**src/rtl/iteration_sequencer_if.sv**
```systemverilog
// Control/handshake bundle between the gradient-descent sequencer,
// the master, the xy-data process and the theta datapaths.
interface iteration_sequencer_if #(
  parameter int ITER_W = 16
);
  logic              start;
  logic              avg_valid_in;
  logic              conv_flag_in;
  logic              abort;
  logic              out_ready;
  logic              xy_valid_out;
  logic              en_theta;
  logic [1:0]        sel_theta;
  logic              output_valid;
  logic [ITER_W-1:0] iter_cnt;
  logic              timeout;
  logic              busy;

  modport master (
    output start, avg_valid_in, conv_flag_in,
    output abort, out_ready,
    input  xy_valid_out, en_theta, sel_theta,
    input  output_valid, iter_cnt, timeout, busy
  );

  modport slave (
    input  start, avg_valid_in, conv_flag_in,
    input  abort, out_ready,
    output xy_valid_out, en_theta, sel_theta,
    output output_valid, iter_cnt, timeout, busy
  );
endinterface

```
**src/rtl/iteration_sequencer.sv**
```systemverilog
// Gradient-descent iteration controller: init, fixed-length calc
// phases, theta updates, convergence/limit exit and result handshake.
module iteration_sequencer #(
  parameter int CAL_CYCLES = 10,
  parameter int MAX_ITER   = 1000,
  parameter int CONV_HOLD  = 2,
  parameter int ITER_W     = 16
) (
  input logic                 clk,
  input logic                 rst,
  iteration_sequencer_if.slave sq
);
  localparam int CR_W = $clog2(CONV_HOLD + 1);

  typedef enum logic [2:0] {
    S_IDLE,
    S_WAIT,
    S_INIT,
    S_CAL,
    S_UPD,
    S_DONE
  } state_t;

  state_t            state;
  state_t            state_d;
  logic [15:0]       cal_cnt;
  logic [CR_W-1:0]   conv_run;
  logic [CR_W-1:0]   conv_d;
  logic [ITER_W-1:0] iter_d;
  logic              cal_last;
  logic              conv_hit;
  logic              iter_hit;
  logic              kill;

  assign cal_last = cal_cnt == 16'(CAL_CYCLES - 1);
  assign iter_d   = sq.iter_cnt + ITER_W'(1);
  assign conv_hit = conv_d == CR_W'(CONV_HOLD);
  assign iter_hit = iter_d == ITER_W'(MAX_ITER);
  assign kill     = sq.abort && state != S_IDLE;

  // Saturating run of consecutive converged updates.
  always_comb begin
    conv_d = '0;
    if (sq.conv_flag_in)
      conv_d = (conv_run == CR_W'(CONV_HOLD)) ?
               conv_run : conv_run + CR_W'(1);
  end

  always_comb begin
    state_d = state;
    if (kill) begin
      state_d = S_IDLE;
    end else begin
      unique case (state)
        S_IDLE: if (sq.start) state_d = S_WAIT;
        S_WAIT: if (sq.avg_valid_in) state_d = S_INIT;
        S_INIT: state_d = S_CAL;
        S_CAL:  if (cal_last) state_d = S_UPD;
        S_UPD:  state_d = (conv_hit || iter_hit) ? S_DONE : S_CAL;
        S_DONE: if (sq.out_ready) state_d = S_IDLE;
        default: state_d = S_IDLE;
      endcase
    end
  end

  // Outputs are registered from the next state so they stay Moore-clean.
  always_ff @(posedge clk) begin
    if (rst) begin
      state           <= S_IDLE;
      cal_cnt         <= '0;
      conv_run        <= '0;
      sq.iter_cnt     <= '0;
      sq.timeout      <= 1'b0;
      sq.busy         <= 1'b0;
      sq.en_theta     <= 1'b0;
      sq.sel_theta    <= 2'd2;
      sq.output_valid <= 1'b0;
      sq.xy_valid_out <= 1'b0;
    end else begin
      state           <= state_d;
      sq.busy         <= state_d != S_IDLE;
      sq.output_valid <= state_d == S_DONE;
      sq.en_theta     <= state_d == S_INIT || state_d == S_UPD;
      sq.xy_valid_out <= state == S_IDLE && sq.start;
      unique case (1'b1)
        state_d == S_WAIT,
        state_d == S_INIT: sq.sel_theta <= 2'd0;
        state_d == S_CAL,
        state_d == S_UPD:  sq.sel_theta <= 2'd1;
        default:           sq.sel_theta <= 2'd2;
      endcase
      if (state == S_CAL && state_d == S_CAL)
        cal_cnt <= cal_cnt + 16'd1;
      else
        cal_cnt <= '0;
      if (kill) begin
        conv_run <= '0;
      end else if (state == S_IDLE && sq.start) begin
        conv_run    <= '0;
        sq.iter_cnt <= '0;
        sq.timeout  <= 1'b0;
      end else if (state == S_UPD) begin
        conv_run    <= conv_d;
        sq.iter_cnt <= iter_d;
        sq.timeout  <= iter_hit && !conv_hit;
      end
    end
  end
endmodule

```
**src/flat_wrapper.sv**
```systemverilog
// flat-port wrapper written by rule: the top's interface ports become plain ports
module iteration_sequencer_flat 
#(
  parameter int CAL_CYCLES = 10,
  parameter int MAX_ITER   = 1000,
  parameter int CONV_HOLD  = 2,
  parameter int ITER_W     = 16
)
  (clk, rst, sq_start, sq_avg_valid_in, sq_conv_flag_in, sq_abort, sq_out_ready, sq_xy_valid_out, sq_en_theta, sq_sel_theta, sq_output_valid, sq_iter_cnt, sq_timeout, sq_busy);
  iteration_sequencer_if #(.ITER_W(ITER_W)) sq_i ();
  input logic clk;
  input logic rst;
  input wire logic [$bits(sq_i.start)-1:0] sq_start;
  input wire logic [$bits(sq_i.avg_valid_in)-1:0] sq_avg_valid_in;
  input wire logic [$bits(sq_i.conv_flag_in)-1:0] sq_conv_flag_in;
  input wire logic [$bits(sq_i.abort)-1:0] sq_abort;
  input wire logic [$bits(sq_i.out_ready)-1:0] sq_out_ready;
  output wire logic [$bits(sq_i.xy_valid_out)-1:0] sq_xy_valid_out;
  output wire logic [$bits(sq_i.en_theta)-1:0] sq_en_theta;
  output wire logic [$bits(sq_i.sel_theta)-1:0] sq_sel_theta;
  output wire logic [$bits(sq_i.output_valid)-1:0] sq_output_valid;
  output wire logic [$bits(sq_i.iter_cnt)-1:0] sq_iter_cnt;
  output wire logic [$bits(sq_i.timeout)-1:0] sq_timeout;
  output wire logic [$bits(sq_i.busy)-1:0] sq_busy;
  assign sq_i.start = sq_start;
  assign sq_i.avg_valid_in = sq_avg_valid_in;
  assign sq_i.conv_flag_in = sq_conv_flag_in;
  assign sq_i.abort = sq_abort;
  assign sq_i.out_ready = sq_out_ready;
  assign sq_xy_valid_out = sq_i.xy_valid_out;
  assign sq_en_theta = sq_i.en_theta;
  assign sq_sel_theta = sq_i.sel_theta;
  assign sq_output_valid = sq_i.output_valid;
  assign sq_iter_cnt = sq_i.iter_cnt;
  assign sq_timeout = sq_i.timeout;
  assign sq_busy = sq_i.busy;
  iteration_sequencer #(.CAL_CYCLES(CAL_CYCLES), .MAX_ITER(MAX_ITER), .CONV_HOLD(CONV_HOLD), .ITER_W(ITER_W)) u_core (.clk(clk), .rst(rst), .sq(sq_i));
endmodule
```
**config.mk**
```make
export PLATFORM = asap7
export DESIGN_NAME = iteration_sequencer_flat
export DESIGN_NICKNAME = d
export VERILOG_FILES = /design/src/rtl/iteration_sequencer_if.sv /design/src/rtl/iteration_sequencer.sv /design/src/flat_wrapper.sv
export SDC_FILE = /design/constraint.sdc
export NUM_CORES = 1
export LEC_CHECK = 0
export BUFFER_PORTS_ARGS = -buffer_cell BUFx2_ASAP7_75t_R
export CAP_MARGIN = 10
export CORE_MARGIN = 3
export CORE_UTILIZATION = 45
export CORNER = WC
export DETAILED_ROUTE_END_ITERATION = 8
export GPL_ROUTABILITY_DRIVEN = 0
export PLACE_DENSITY = 0.65
export SYNTH_ARGS = -nofsm -noshare
export SYNTH_HDL_FRONTEND = slang
export SYNTH_SLANG_ARGS = --single-unit
export TNS_END_PERCENT = 20
```
**constraint.sdc**
```tcl
# times in ps, capacitances in fF
create_clock -name clk -period 690 [get_ports clk]
set_input_delay 138 -clock clk [delete_from_list [all_inputs] [get_ports clk]]
set_output_delay 138 -clock clk [all_outputs]
set_load 1 [all_outputs]
```
### After elaboration in Yosys (flattened, before gate mapping)

Index checks and enable logic that the tools add are counted.

* eq/ne operators: 14
* $add $sub $neg: 3
* multiplexer cells: 14
* bitwise gates (word level): 2
* reduce and logical (&&, ||, !) cells: 16

Operator list (count)
* $add A16 B1 Y16 const B: 2
* $mux W16: 2
* $mux W3: 6
* $pmux W3 S6: 1
* $eq A16 B10 Y1 const B: 1
* $eq A16 B4 Y1 const B: 1
* $eq A3 B2 Y1 const B: 4
* $eq A3 B3 Y1 const B: 4
* $eq A3 B1 Y1 const B: 2
* $reduce_bool A3 Y1: 2
* $reduce_or A2 Y1: 3
* $eq A2 B2 Y1 const B: 2
* $logic_and A1 B1 Y1: 4
* $mux W2: 2
* $pmux W2 S2: 1
* $logic_not A3 Y1: 1
* $reduce_or A3 Y1: 1
* $add A2 B1 Y2 const B: 1
* $logic_or A1 B1 Y1: 2
* $mux W1: 2
* $not A1 Y1: 2
* $reduce_and A2 Y1: 1
* $reduce_bool A2 Y1: 1
* $logic_not A1 Y1: 1

* output and inout port bits: 23
* word-level logic and storage cells: 59
* input bits: 7
* flip-flop bits (word level): 44

### Depth between registers and ports, before layout

Gate-level depths: netlist (run 1).

* depth in word-level cells: 12
* depth in mapped cells: 9
* gate-level depth less buffers: 7

### Worst setup path after synthesis (run 1)

Ideal clock, no wire load.

* path type: register -> register
* start: reg, netlist name u_core.sq.iter_cnt[0]
* end: reg u_core.cal_cnt[13]
* setup slack: 113.6 ps
* stages on the path, launching flop included: 9
* arrival: 567.8 ps
* required time: 681.4 ps
* cells stage by stage: DFFHQNx1 -> OR4x1 -> OR5x1 -> OR5x1 -> AOI22x1 -> AO21x2 -> AOI211x1 -> BUFx6f -> AND2x2

* word-level cells in the longest chain between the ends: 10

Ends and longest elaborated chain
* $add A16 B1 Y16: line iteration_sequencer.sv:36 `assign iter_d = sq.iter_cnt + ITER_W'(1);`
* $eq A16 B10 Y1: line iteration_sequencer.sv:38 `assign iter_hit = iter_d == ITER_W'(MAX_ITER);`
* $logic_or A1 B1 Y1: line iteration_sequencer.sv:59 `S_UPD: state_d = (conv_hit || iter_hit) ? S_DONE : S_CAL;`
* $mux W3: line iteration_sequencer.sv:59
* $pmux W3 S6: line iteration_sequencer.sv:54 `unique case (state)`
* $mux W3: line iteration_sequencer.sv:51 `if (kill) begin`
* $eq A3 B2 Y1: line iteration_sequencer.sv:92 `if (state == S_CAL && state_d == S_CAL)`
* $logic_and A1 B1 Y1: line iteration_sequencer.sv:92
* $not A1 Y1 (no source line)
* $reduce_or A2 Y1 (no source line)
* to (signal assigned): line iteration_sequencer.sv:93 `cal_cnt <= cal_cnt + 16'd1;`
* to (decl): line iteration_sequencer.sv:26 `logic [15:0] cal_cnt;`

No other way between the ends.
A chain may end at the register's enable or synchronous reset.

### Worst setup path in the final report (run 1)

* start: reg, netlist name u_core.sq.iter_cnt[0]
* end: reg u_core.cal_cnt[15]

* word-level cells in the longest chain between the ends: 10

Ends and longest elaborated chain (line)
* $add A16 B1 Y16: iteration_sequencer.sv:36
* $eq A16 B10 Y1: iteration_sequencer.sv:38
* $logic_or A1 B1 Y1: iteration_sequencer.sv:59
* $mux W3: iteration_sequencer.sv:59
* $pmux W3 S6: iteration_sequencer.sv:54
* $mux W3: iteration_sequencer.sv:51
* $eq A3 B2 Y1: iteration_sequencer.sv:92
* $logic_and A1 B1 Y1: iteration_sequencer.sv:92
* $not A1 Y1 (no source line)
* $reduce_or A2 Y1 (no source line)

No other way between the ends.

==> results.toml, run 1 <==
[sta]
fin_crit_sh_pct = 87.5
worst_hold_slack_ps = 94.2
tightestPinTransition_ps = 133
fin_setup_tns_ps = 0
setup_violations = 0
finalHoldViolations = 0
slew_viol_final = 0
skew_ps = 9.12
slew_headroom_pct = 58.3
grt_setup_unrepaired = "false"
timing.fmax_mhz = 1660
period_minus_slack_ps = 604

[worst_hold_path]
hold_depth = 2
holdCritStartpoint = "rst"
min_to = "u_core.sq.sel_theta[0]$_SDFF_PP0_"
hold_class = "input pin to register"

[grt]
grt.total_usage_pct = 3.50
use_m4_pct = 1.48
grt_use_m3_pct = 6.36
grt_use_m2_pct = 8.24
gr-total-overflow = 0
grt_max_degree = 17
grt_pass1_vias = 2056
busiest_layer = "M2"
grt_pass1_wl_um = 966

[die]
ios = 30
rows = 30
start_util_pct = 47.6
die_area_um2 = 210
die_width_um = 14.5
fp.dieH_um = 14.5
core_um2 = 68.2

[worst_setup_path]
critPathLaunchType = "register"
rrSetupSlack_ps = 86
crit_fanout = 16
cp.arrival_ps = 688
reg2reg_from = "u_core.sq.iter_cnt[0]$_SDFFE_PP0P_"
r2r_cells = 8
endpoint_kind = "register"
worst_r2r_endpoint = "u_core.cal_cnt[15]$_SDFF_PP0_"
required_ps = 774
worstSetupPathType = "register to register"

[synth]
synth_area_leaders = "DFFHQNx1, NAND2x1, AND3x1"
synthesis.area_um2 = 32.5
yosysUniqueCellTypes = 28
synth_top_area_share_pct = 39.5
synthArstFlopShare_pct = 0
ys.flop_type = "DFFHQNx1"
syn_nets = 268
yosysSeqAreaShare_pct = 39.5
synth.largest_area_cell = "DFFHQNx1"
synth_most_common_cell = "DFFHQNx1"
syn_inst = 261
synth_common_cells = "DFFHQNx1, INVx1, NAND2x1"
ys_warn_count = 1
ys_ff_latch = 44
syn_area_per_cell_um2 = 0.124

[power_and_ir_drop]
p_leak_nw = 475
peakVddDrop_v = 0.000797
powerDensity_nw_per_um2 = 2890

[clock_network]
cts_hold_buf = 0
postCtsSetupBuffers = 0
cts_resized = 0
tritoncts = "done"
cts.root.buffer_cell = "BUFx2"
h-tree-depth = 2
cts_buffers = 5
clock_sinks = 44
clk_latency_ps = 82
cts_max_path_buffers = 2
clk_pin_slew_ps = 62

[routing]
wire_per_inst_um = 1.75
viasPerCell = 6.44
drt.antenna.violating_nets = 0
drc = 0
drtPass1Iterations = 4
drt-initial-drc-count = 35
via_count = 2227
drt-total-wl_um = 606

[cells_and_area]
area_delta_synth_final_pct = 11.5
design_area_um2 = 36.2
n_antenna_cell = 0
finalNetCount = 292
drive_above_1_share_pct = 30.8

[place]
placed_cell_area_um2 = 35.3
port_buffers = 29
dp_hpwl_um = 473

[flow_run]
drv_cap = 0

[status]
outcome = "completed"
==> stage by stage <==
step | cells | total power (W) | utilization (%) | setup slack [ps]
floorplan | 261 | 0.0000695 | - | 114
global placement | 338 | 0.0000711 | 51.7 | 104
detailed placement | 338 | 0.0000711 | 51.7 | 99.8
CTS | 346 | 0.000105 | 53.0 | 90.9
global route | 346 | 0.000108 | 53.0 | 71.3
finish | 346 | 0.000104 | 53.0 | 86.0
==> per-layer routing <==
layer,part of all wire [%],wire length [um],vias up
M7,0,0,-
M6,0,0,0
M5,3.3,20,0
M4,5.9,36,24
M3,43,262,83
M2,47,286,1182
M1,-,-,938
==> logic make-up (layout without fill, tap and decap cells) <==
| logic type | after synthesis | count (layout) | synth area share, % |
|---|---|---|---|
| AO/OA/AOI/OAI | 49 | 49 | 17.3 |
| XOR/XNOR | 6 | 6 | 2.96 |
| buffers and inverters | 48 | 73 | 8.18 |
| flip-flops | 44 | 44 | 39.5 |
| AND/OR/NAND/NOR | 114 | 114 | 32.1 |
==> sequential cells by signal (all words and copies together), names as in the netlist, 2 cells and up <==
name / flops
u_core.conv_run: 2
u_core.sq.sel_theta: 2
u_core.state: 3
u_core.sq.iter_cnt: 16
u_core.cal_cnt: 16
==> cell type report <==
cell class / count / area [um2]
Fill cell: 380 / 32.0
Multi-Input combinational cell: 169 / 17.0
Sequential cell: 44 / 12.8
Timing Repair Buffer: 31 / 2.26
Tap cell: 60 / 1.75
Inverter: 34 / 1.49
Clock buffer: 8 / 0.889
==> where the power goes <==
| group | switching, W | internal, W | total, W |
|---|---|---|---|
| combinational | 0.00000425 | 0.00000335 | 0.00000796 |
| clock | 0.0000186 | 0.0000174 | 0.0000360 |
| sequential | 0.000000530 | 0.0000598 | 0.0000605 |
==> critical path, cell delays in order, from the launching register on <==
cell and delay [ps]:
DFFHQNx1 115, OR4x1 82, OR5x1 106, OR5x1 83, AOI22x1 35, AO21x2 45
AOI211x1 27, BUFx2 60, AND2x2 47
==> worst max-delay path by stage <==
stage	from	end	cells after the start
final	u_core.sq.iter_cnt[0]$_SDFFE_PP0P_	u_core.cal_cnt[15]$_SDFF_PP0_	8
after global routing	u_core.sq.iter_cnt[0]$_SDFFE_PP0P_	u_core.cal_cnt[13]$_SDFF_PP0_	8
after CTS	u_core.sq.iter_cnt[0]$_SDFFE_PP0P_	u_core.cal_cnt[1]$_SDFF_PP0_	8
after detailed placement	u_core.sq.iter_cnt[0]$_SDFFE_PP0P_	u_core.cal_cnt[15]$_SDFF_PP0_	8
after global placement	u_core.sq.iter_cnt[0]$_SDFFE_PP0P_	u_core.cal_cnt[13]$_SDFF_PP0_	8
after floorplan	u_core.sq.iter_cnt[0]$_SDFFE_PP0P_	u_core.cal_cnt[13]$_SDFF_PP0_	8
==> placed cells by master (no fill, tap or decap), types with 6 or more instances in the layout <==
cell      instances
DFFHQNx1         44
BUFx2            36
INVx1            34
NAND2x1          22
AND3x1           20
AND2x2           17
OR3x1            16
AO21x1           12
OR2x2            10
OAI21x1           9
NOR2x1            8
OR5x1             7
AND4x1            7
OA21x2            7
OA211x2           6
No activity file was read; power rests on OpenSTA's default activity.
==> inputs of run 2 (changes only) <==
Settings changed: CORE_UTILIZATION 45 to 40, PLACE_DENSITY 0.65 to 0.59.
==> results.toml, run 2 (synthesis gave the netlist of run 1 again) <==
[status]
outcome = "completed"

[worst_hold_path]
hold_class = "input pin to register"

[cells_and_area]
drive_above_1_share_pct = 30.8
finalNetCount = 292
final_common_cell = "DFFHQNx1"
n_antenna_cell = 0
final_cell_mix = "DFFHQNx1, BUFx2, INVx1"
design_area_um2 = 36.4
area_delta_synth_final_pct = 12.2
largestRegisters = "u_core.cal_cnt: 16 flops, u_core.sq.iter_cnt: 16 flops, u_core.state: 3 flops"

[routing]
via_count = 2207
drt-total-wl_um = 613
drt.antenna.violating_nets = 0
drt-initial-drc-count = 23
drc = 0
wire_per_inst_um = 1.75
viasPerCell = 6.31
drtPass1Iterations = 4

[sta]
worst_hold_slack_ps = 85.2
skew_ps = 12.3
fin_ws_ps = 79.0
grt_setup_unrepaired = "false"
slew_headroom_pct = 57.6
tightestPinTransition_ps = 136
slew_viol_final = 0
setup_violations = 0
period_minus_slack_ps = 611
timing.fmax_mhz = 1640
fin_setup_tns_ps = 0
finalHoldViolations = 0
fin_crit_sh_pct = 88.5

[grt]
grt_pass1_wl_um = 953
gr-total-overflow = 0
grt_pass1_vias = 1934
grt_max_degree = 17
grt.total_usage_pct = 3.24

[power_and_ir_drop]
powerDensity_nw_per_um2 = 2970
p_total_w = 0.000108
peakVddDrop_v = 0.000845
p_leak_nw = 477

[clock_network]
clk_latency_ps = 87
postCtsSetupBuffers = 0
h-tree-depth = 2
cts_buffers = 5
clk_pin_slew_ps = 71
cts_hold_buf = 0
cts_max_path_buffers = 2
clock_sinks = 44
cts.root.buffer_cell = "BUFx2"
cts_resized = 0
tritoncts = "done"

[worst_setup_path]
crit_fanout = 16
endpoint_kind = "register"
crit_family = "simple AND/OR/NAND/NOR gates"
critPathLaunchType = "register"
required_ps = 774
path_cells = "OR4x1 > OR5x1 > OR5x1 > AOI22x1 > AO21x2 > AOI211x1 > BUFx2 > AND2x2"
cpPeakStageDelay_ps = 118
cp.arrival_ps = 695
crit_top_cell = "OR5x1"
worstSetupPathType = "register to register"
crit_buf_inv = 1
crit_slowest_cell = "DFFHQNx1"

[die]
ios = 30
core_um2 = 77.4
die_area_um2 = 225
start_util_pct = 41.9
die_width_um = 15.0
fp.dieH_um = 15.0
rows = 32

[place]
placed_cell_area_um2 = 35.4
dp_hpwl_um = 477
post-place-ws_ps = 98.3
port_buffers = 29

[flow_run]
drv_cap = 0
[run 2: changes by cell type in the layout (fill, tap and decap cells not counted)]
cell / change
BUFx4f: -1
INVx6: +1
BUFx10: -2
BUFx24: +1
INVx3: +1
[run 2: layout make-up]
type	count	area, um2
Fill cell	440	41.0
Multi-Input combinational cell	169	17.0
Sequential cell	44	12.8
Timing Repair Buffer	31	2.26
Tap cell	64	1.87
Inverter	34	1.49
Clock buffer	6	0.802
Clock inverter	2	0.190
[run 2: final timing paths]
path | start | end | slack (ps) | cells past startpoint
max | u_core.sq.iter_cnt[0]$_SDFFE_PP0P_ | u_core.cal_cnt[1]$_SDFF_PP0_ | 79 | 8
max reg2reg | u_core.sq.iter_cnt[0]$_SDFFE_PP0P_ | u_core.cal_cnt[1]$_SDFF_PP0_ | 79 | 8
min | rst | u_core.sq.iter_cnt[7]$_SDFFE_PP0P_ | 85 | 2
min reg2reg | u_core.cal_cnt[4]$_SDFF_PP0_ | u_core.cal_cnt[4]$_SDFF_PP0_ | 101 | 2
[run 2: per-layer routing]
metal | wire [um] | share of wire (%) | track usage (%)
M3 | 261 | 43 | 5.62
M6 | 0 | 0 | 0
M7 | 0 | 0 | 0
M2 | 283 | 46 | 7.66
M5 | 19 | 3.1 | 1.17
M4 | 47 | 7.7 | 1.38
[run 2: per-stage QoR]
step,utilization [%],cells
2_1_floorplan,-,261
3_3_place_gp,45.7,342
3_5_place_dp,45.7,342
4_1_cts,47.0,350
5_1_grt,47.0,350
6_report,47.0,350
[run 2: power breakdown]
part | internal (W) | switching (W) | leakage, nW | total (W)
clock network | 0.0000187 | 0.0000208 | 17.8 | 0.0000395
logic | 0.00000335 | 0.00000426 | 348 | 0.00000796
registers | 0.0000599 | 0.000000533 | 112 | 0.0000605
total | 0.0000820 | 0.0000256 | 477 | 0.000108
==> inputs of run 3 (changes only) <==
Clock period 690 ps to 790 ps, I/O delays scaled along.
==> results.toml, run 3 (synthesis gave the netlist of run 1 again) <==
[worst_hold_path]
hold_class = "register to register"

[status]
outcome = "completed"

[sta]
fin_crit_sh_pct = 84.4
fin_setup_tns_ps = 0
worst_hold_slack_ps = 101
timing.fmax_mhz = 1500
skew_ps = 9.42
finalHoldViolations = 0
setup_violations = 0
slew_headroom_pct = 20.9
tightestPinTransition_ps = 253
fin_ws_ps = 123
period_minus_slack_ps = 667
slew_viol_final = 0
grt_setup_unrepaired = "false"

[clock_network]
cts.root.buffer_cell = "BUFx2"
clock_sinks = 44
cts_max_path_buffers = 2
cts_buffers = 5
clk_pin_slew_ps = 59
h-tree-depth = 2
cts_hold_buf = 0
tritoncts = "done"
clk_latency_ps = 81
cts_resized = 0
postCtsSetupBuffers = 0

[worst_setup_path]
crit_fanout = 16
path_cells = "OR4x1 > OR5x1 > OR5x1 > AOI22x1 > AO21x2 > AOI211x1 > AND2x2"
critPathLaunchType = "register"
worstSetupPathType = "register to register"
crit_slowest_cell = "AOI211x1"
crit_top_cell = "OR5x1"
cpPeakStageDelay_ps = 116
required_ps = 867
crit_buf_inv = 0
crit_family = "simple AND/OR/NAND/NOR gates"
endpoint_kind = "register"
cp.arrival_ps = 744

[cells_and_area]
n_antenna_cell = 0
drive_above_1_share_pct = 30.0
final_common_cell = "DFFHQNx1"
fillers = 433
largestRegisters = "u_core.cal_cnt: 16 flops, u_core.sq.iter_cnt: 16 flops, u_core.state: 3 flops"
finalNetCount = 290
area_delta_synth_final_pct = 10.6
final_cell_mix = "DFFHQNx1, BUFx2, INVx1"

[routing]
wl_m3_um = 256
viasPerCell = 6.30
drtPass1Iterations = 4
drc = 0
wl_m2_um = 285
wl_m4_um = 48
via_count = 2185
drt-initial-drc-count = 23
wire_per_inst_um = 1.76
drt.antenna.violating_nets = 0
drt-total-wl_um = 610

[die]
fp.dieH_um = 15.0
rows = 32
ios = 30
die_width_um = 15.0
start_util_pct = 41.9
die_area_um2 = 225
core_um2 = 77.4

[power_and_ir_drop]
switching_share_pct = 22.9
power_switching_w = 0.0000196
power_frac_seq_pct = 61.8
combPwrFrac_pct = 8.2
clock_power_share_pct = 29.9
peakVddDrop_v = 0.000827
internal_power_w = 0.0000654
p_leak_nw = 466
powerDensity_nw_per_um2 = 2380

[grt]
grt_pass1_vias = 1962
grt_pass1_wl_um = 956
grt_max_degree = 17
gr-total-overflow = 0
grt.total_usage_pct = 3.23

[place]
port_buffers = 29
dp_hpwl_um = 467
post-place-ws_ps = 136

[flow_run]
drv_cap = 0
## run 3: tightest hold or removal path: cells and delay by family (launching register included)
kind | cells | cell delay [ps]
DFF | 1 | 92
and+or+nand+nor | 2 | 40
## run 3: layout make-up
class	instances	area [um2]	share of cell area [%]
well taps	64	1.87	5.20
clock buffers	7	0.642	1.79
repair buffers	29	2.11	5.89
multi-input cells	169	17.0	47.3
inverters	34	1.49	4.14
flip-flops and latches	44	12.8	35.7
## run 3: metal layers
metal | track usage [%] | vias up | share of wire (%)
M1 | - | 933 | -
M2 | 7.90 | 1149 | 47
M3 | 5.43 | 85 | 42
M4 | 1.31 | 18 | 7.9
M5 | 1.17 | 0 | 3.3
M6 | 0 | 0 | 0
M7 | 0 | - | 0
## run 3: per-stage QoR
stage               instance area (um2)  std cells  total power (W)  util, %
floorplan                          32.5        261        0.0000608        -
global placement                   35.3        340        0.0000622     45.5
detailed placement                 35.3        340        0.0000621     45.5
CTS                                35.9        347        0.0000861     46.4
global route                       35.9        347        0.0000882     46.4
finish                             35.9        347        0.0000854     46.4
## run 3: path summary, 6_finish.rpt
kind,from,to,slack (ps),cells past startpoint
min,u_core.cal_cnt[8]$_SDFF_PP0_,u_core.cal_cnt[8]$_SDFF_PP0_,101,2
max,u_core.sq.iter_cnt[0]$_SDFFE_PP0P_,u_core.cal_cnt[1]$_SDFF_PP0_,123,7
max reg2reg,u_core.sq.iter_cnt[0]$_SDFFE_PP0P_,u_core.cal_cnt[1]$_SDFF_PP0_,123,7
min reg2reg,u_core.cal_cnt[8]$_SDFF_PP0_,u_core.cal_cnt[8]$_SDFF_PP0_,101,2
## run 3: power groups by stage
stage	logic [W]	clock network (W)	registers (W)
2_1_floorplan	0.00000596	0	0.0000548
3_3_place_gp	0.00000710	0	0.0000551
5_1_grt	0.00000751	0.0000277	0.0000529
6_report	0.00000702	0.0000256	0.0000528
4_1_cts	0.00000708	0.0000262	0.0000528
3_5_place_dp	0.00000706	0	0.0000551
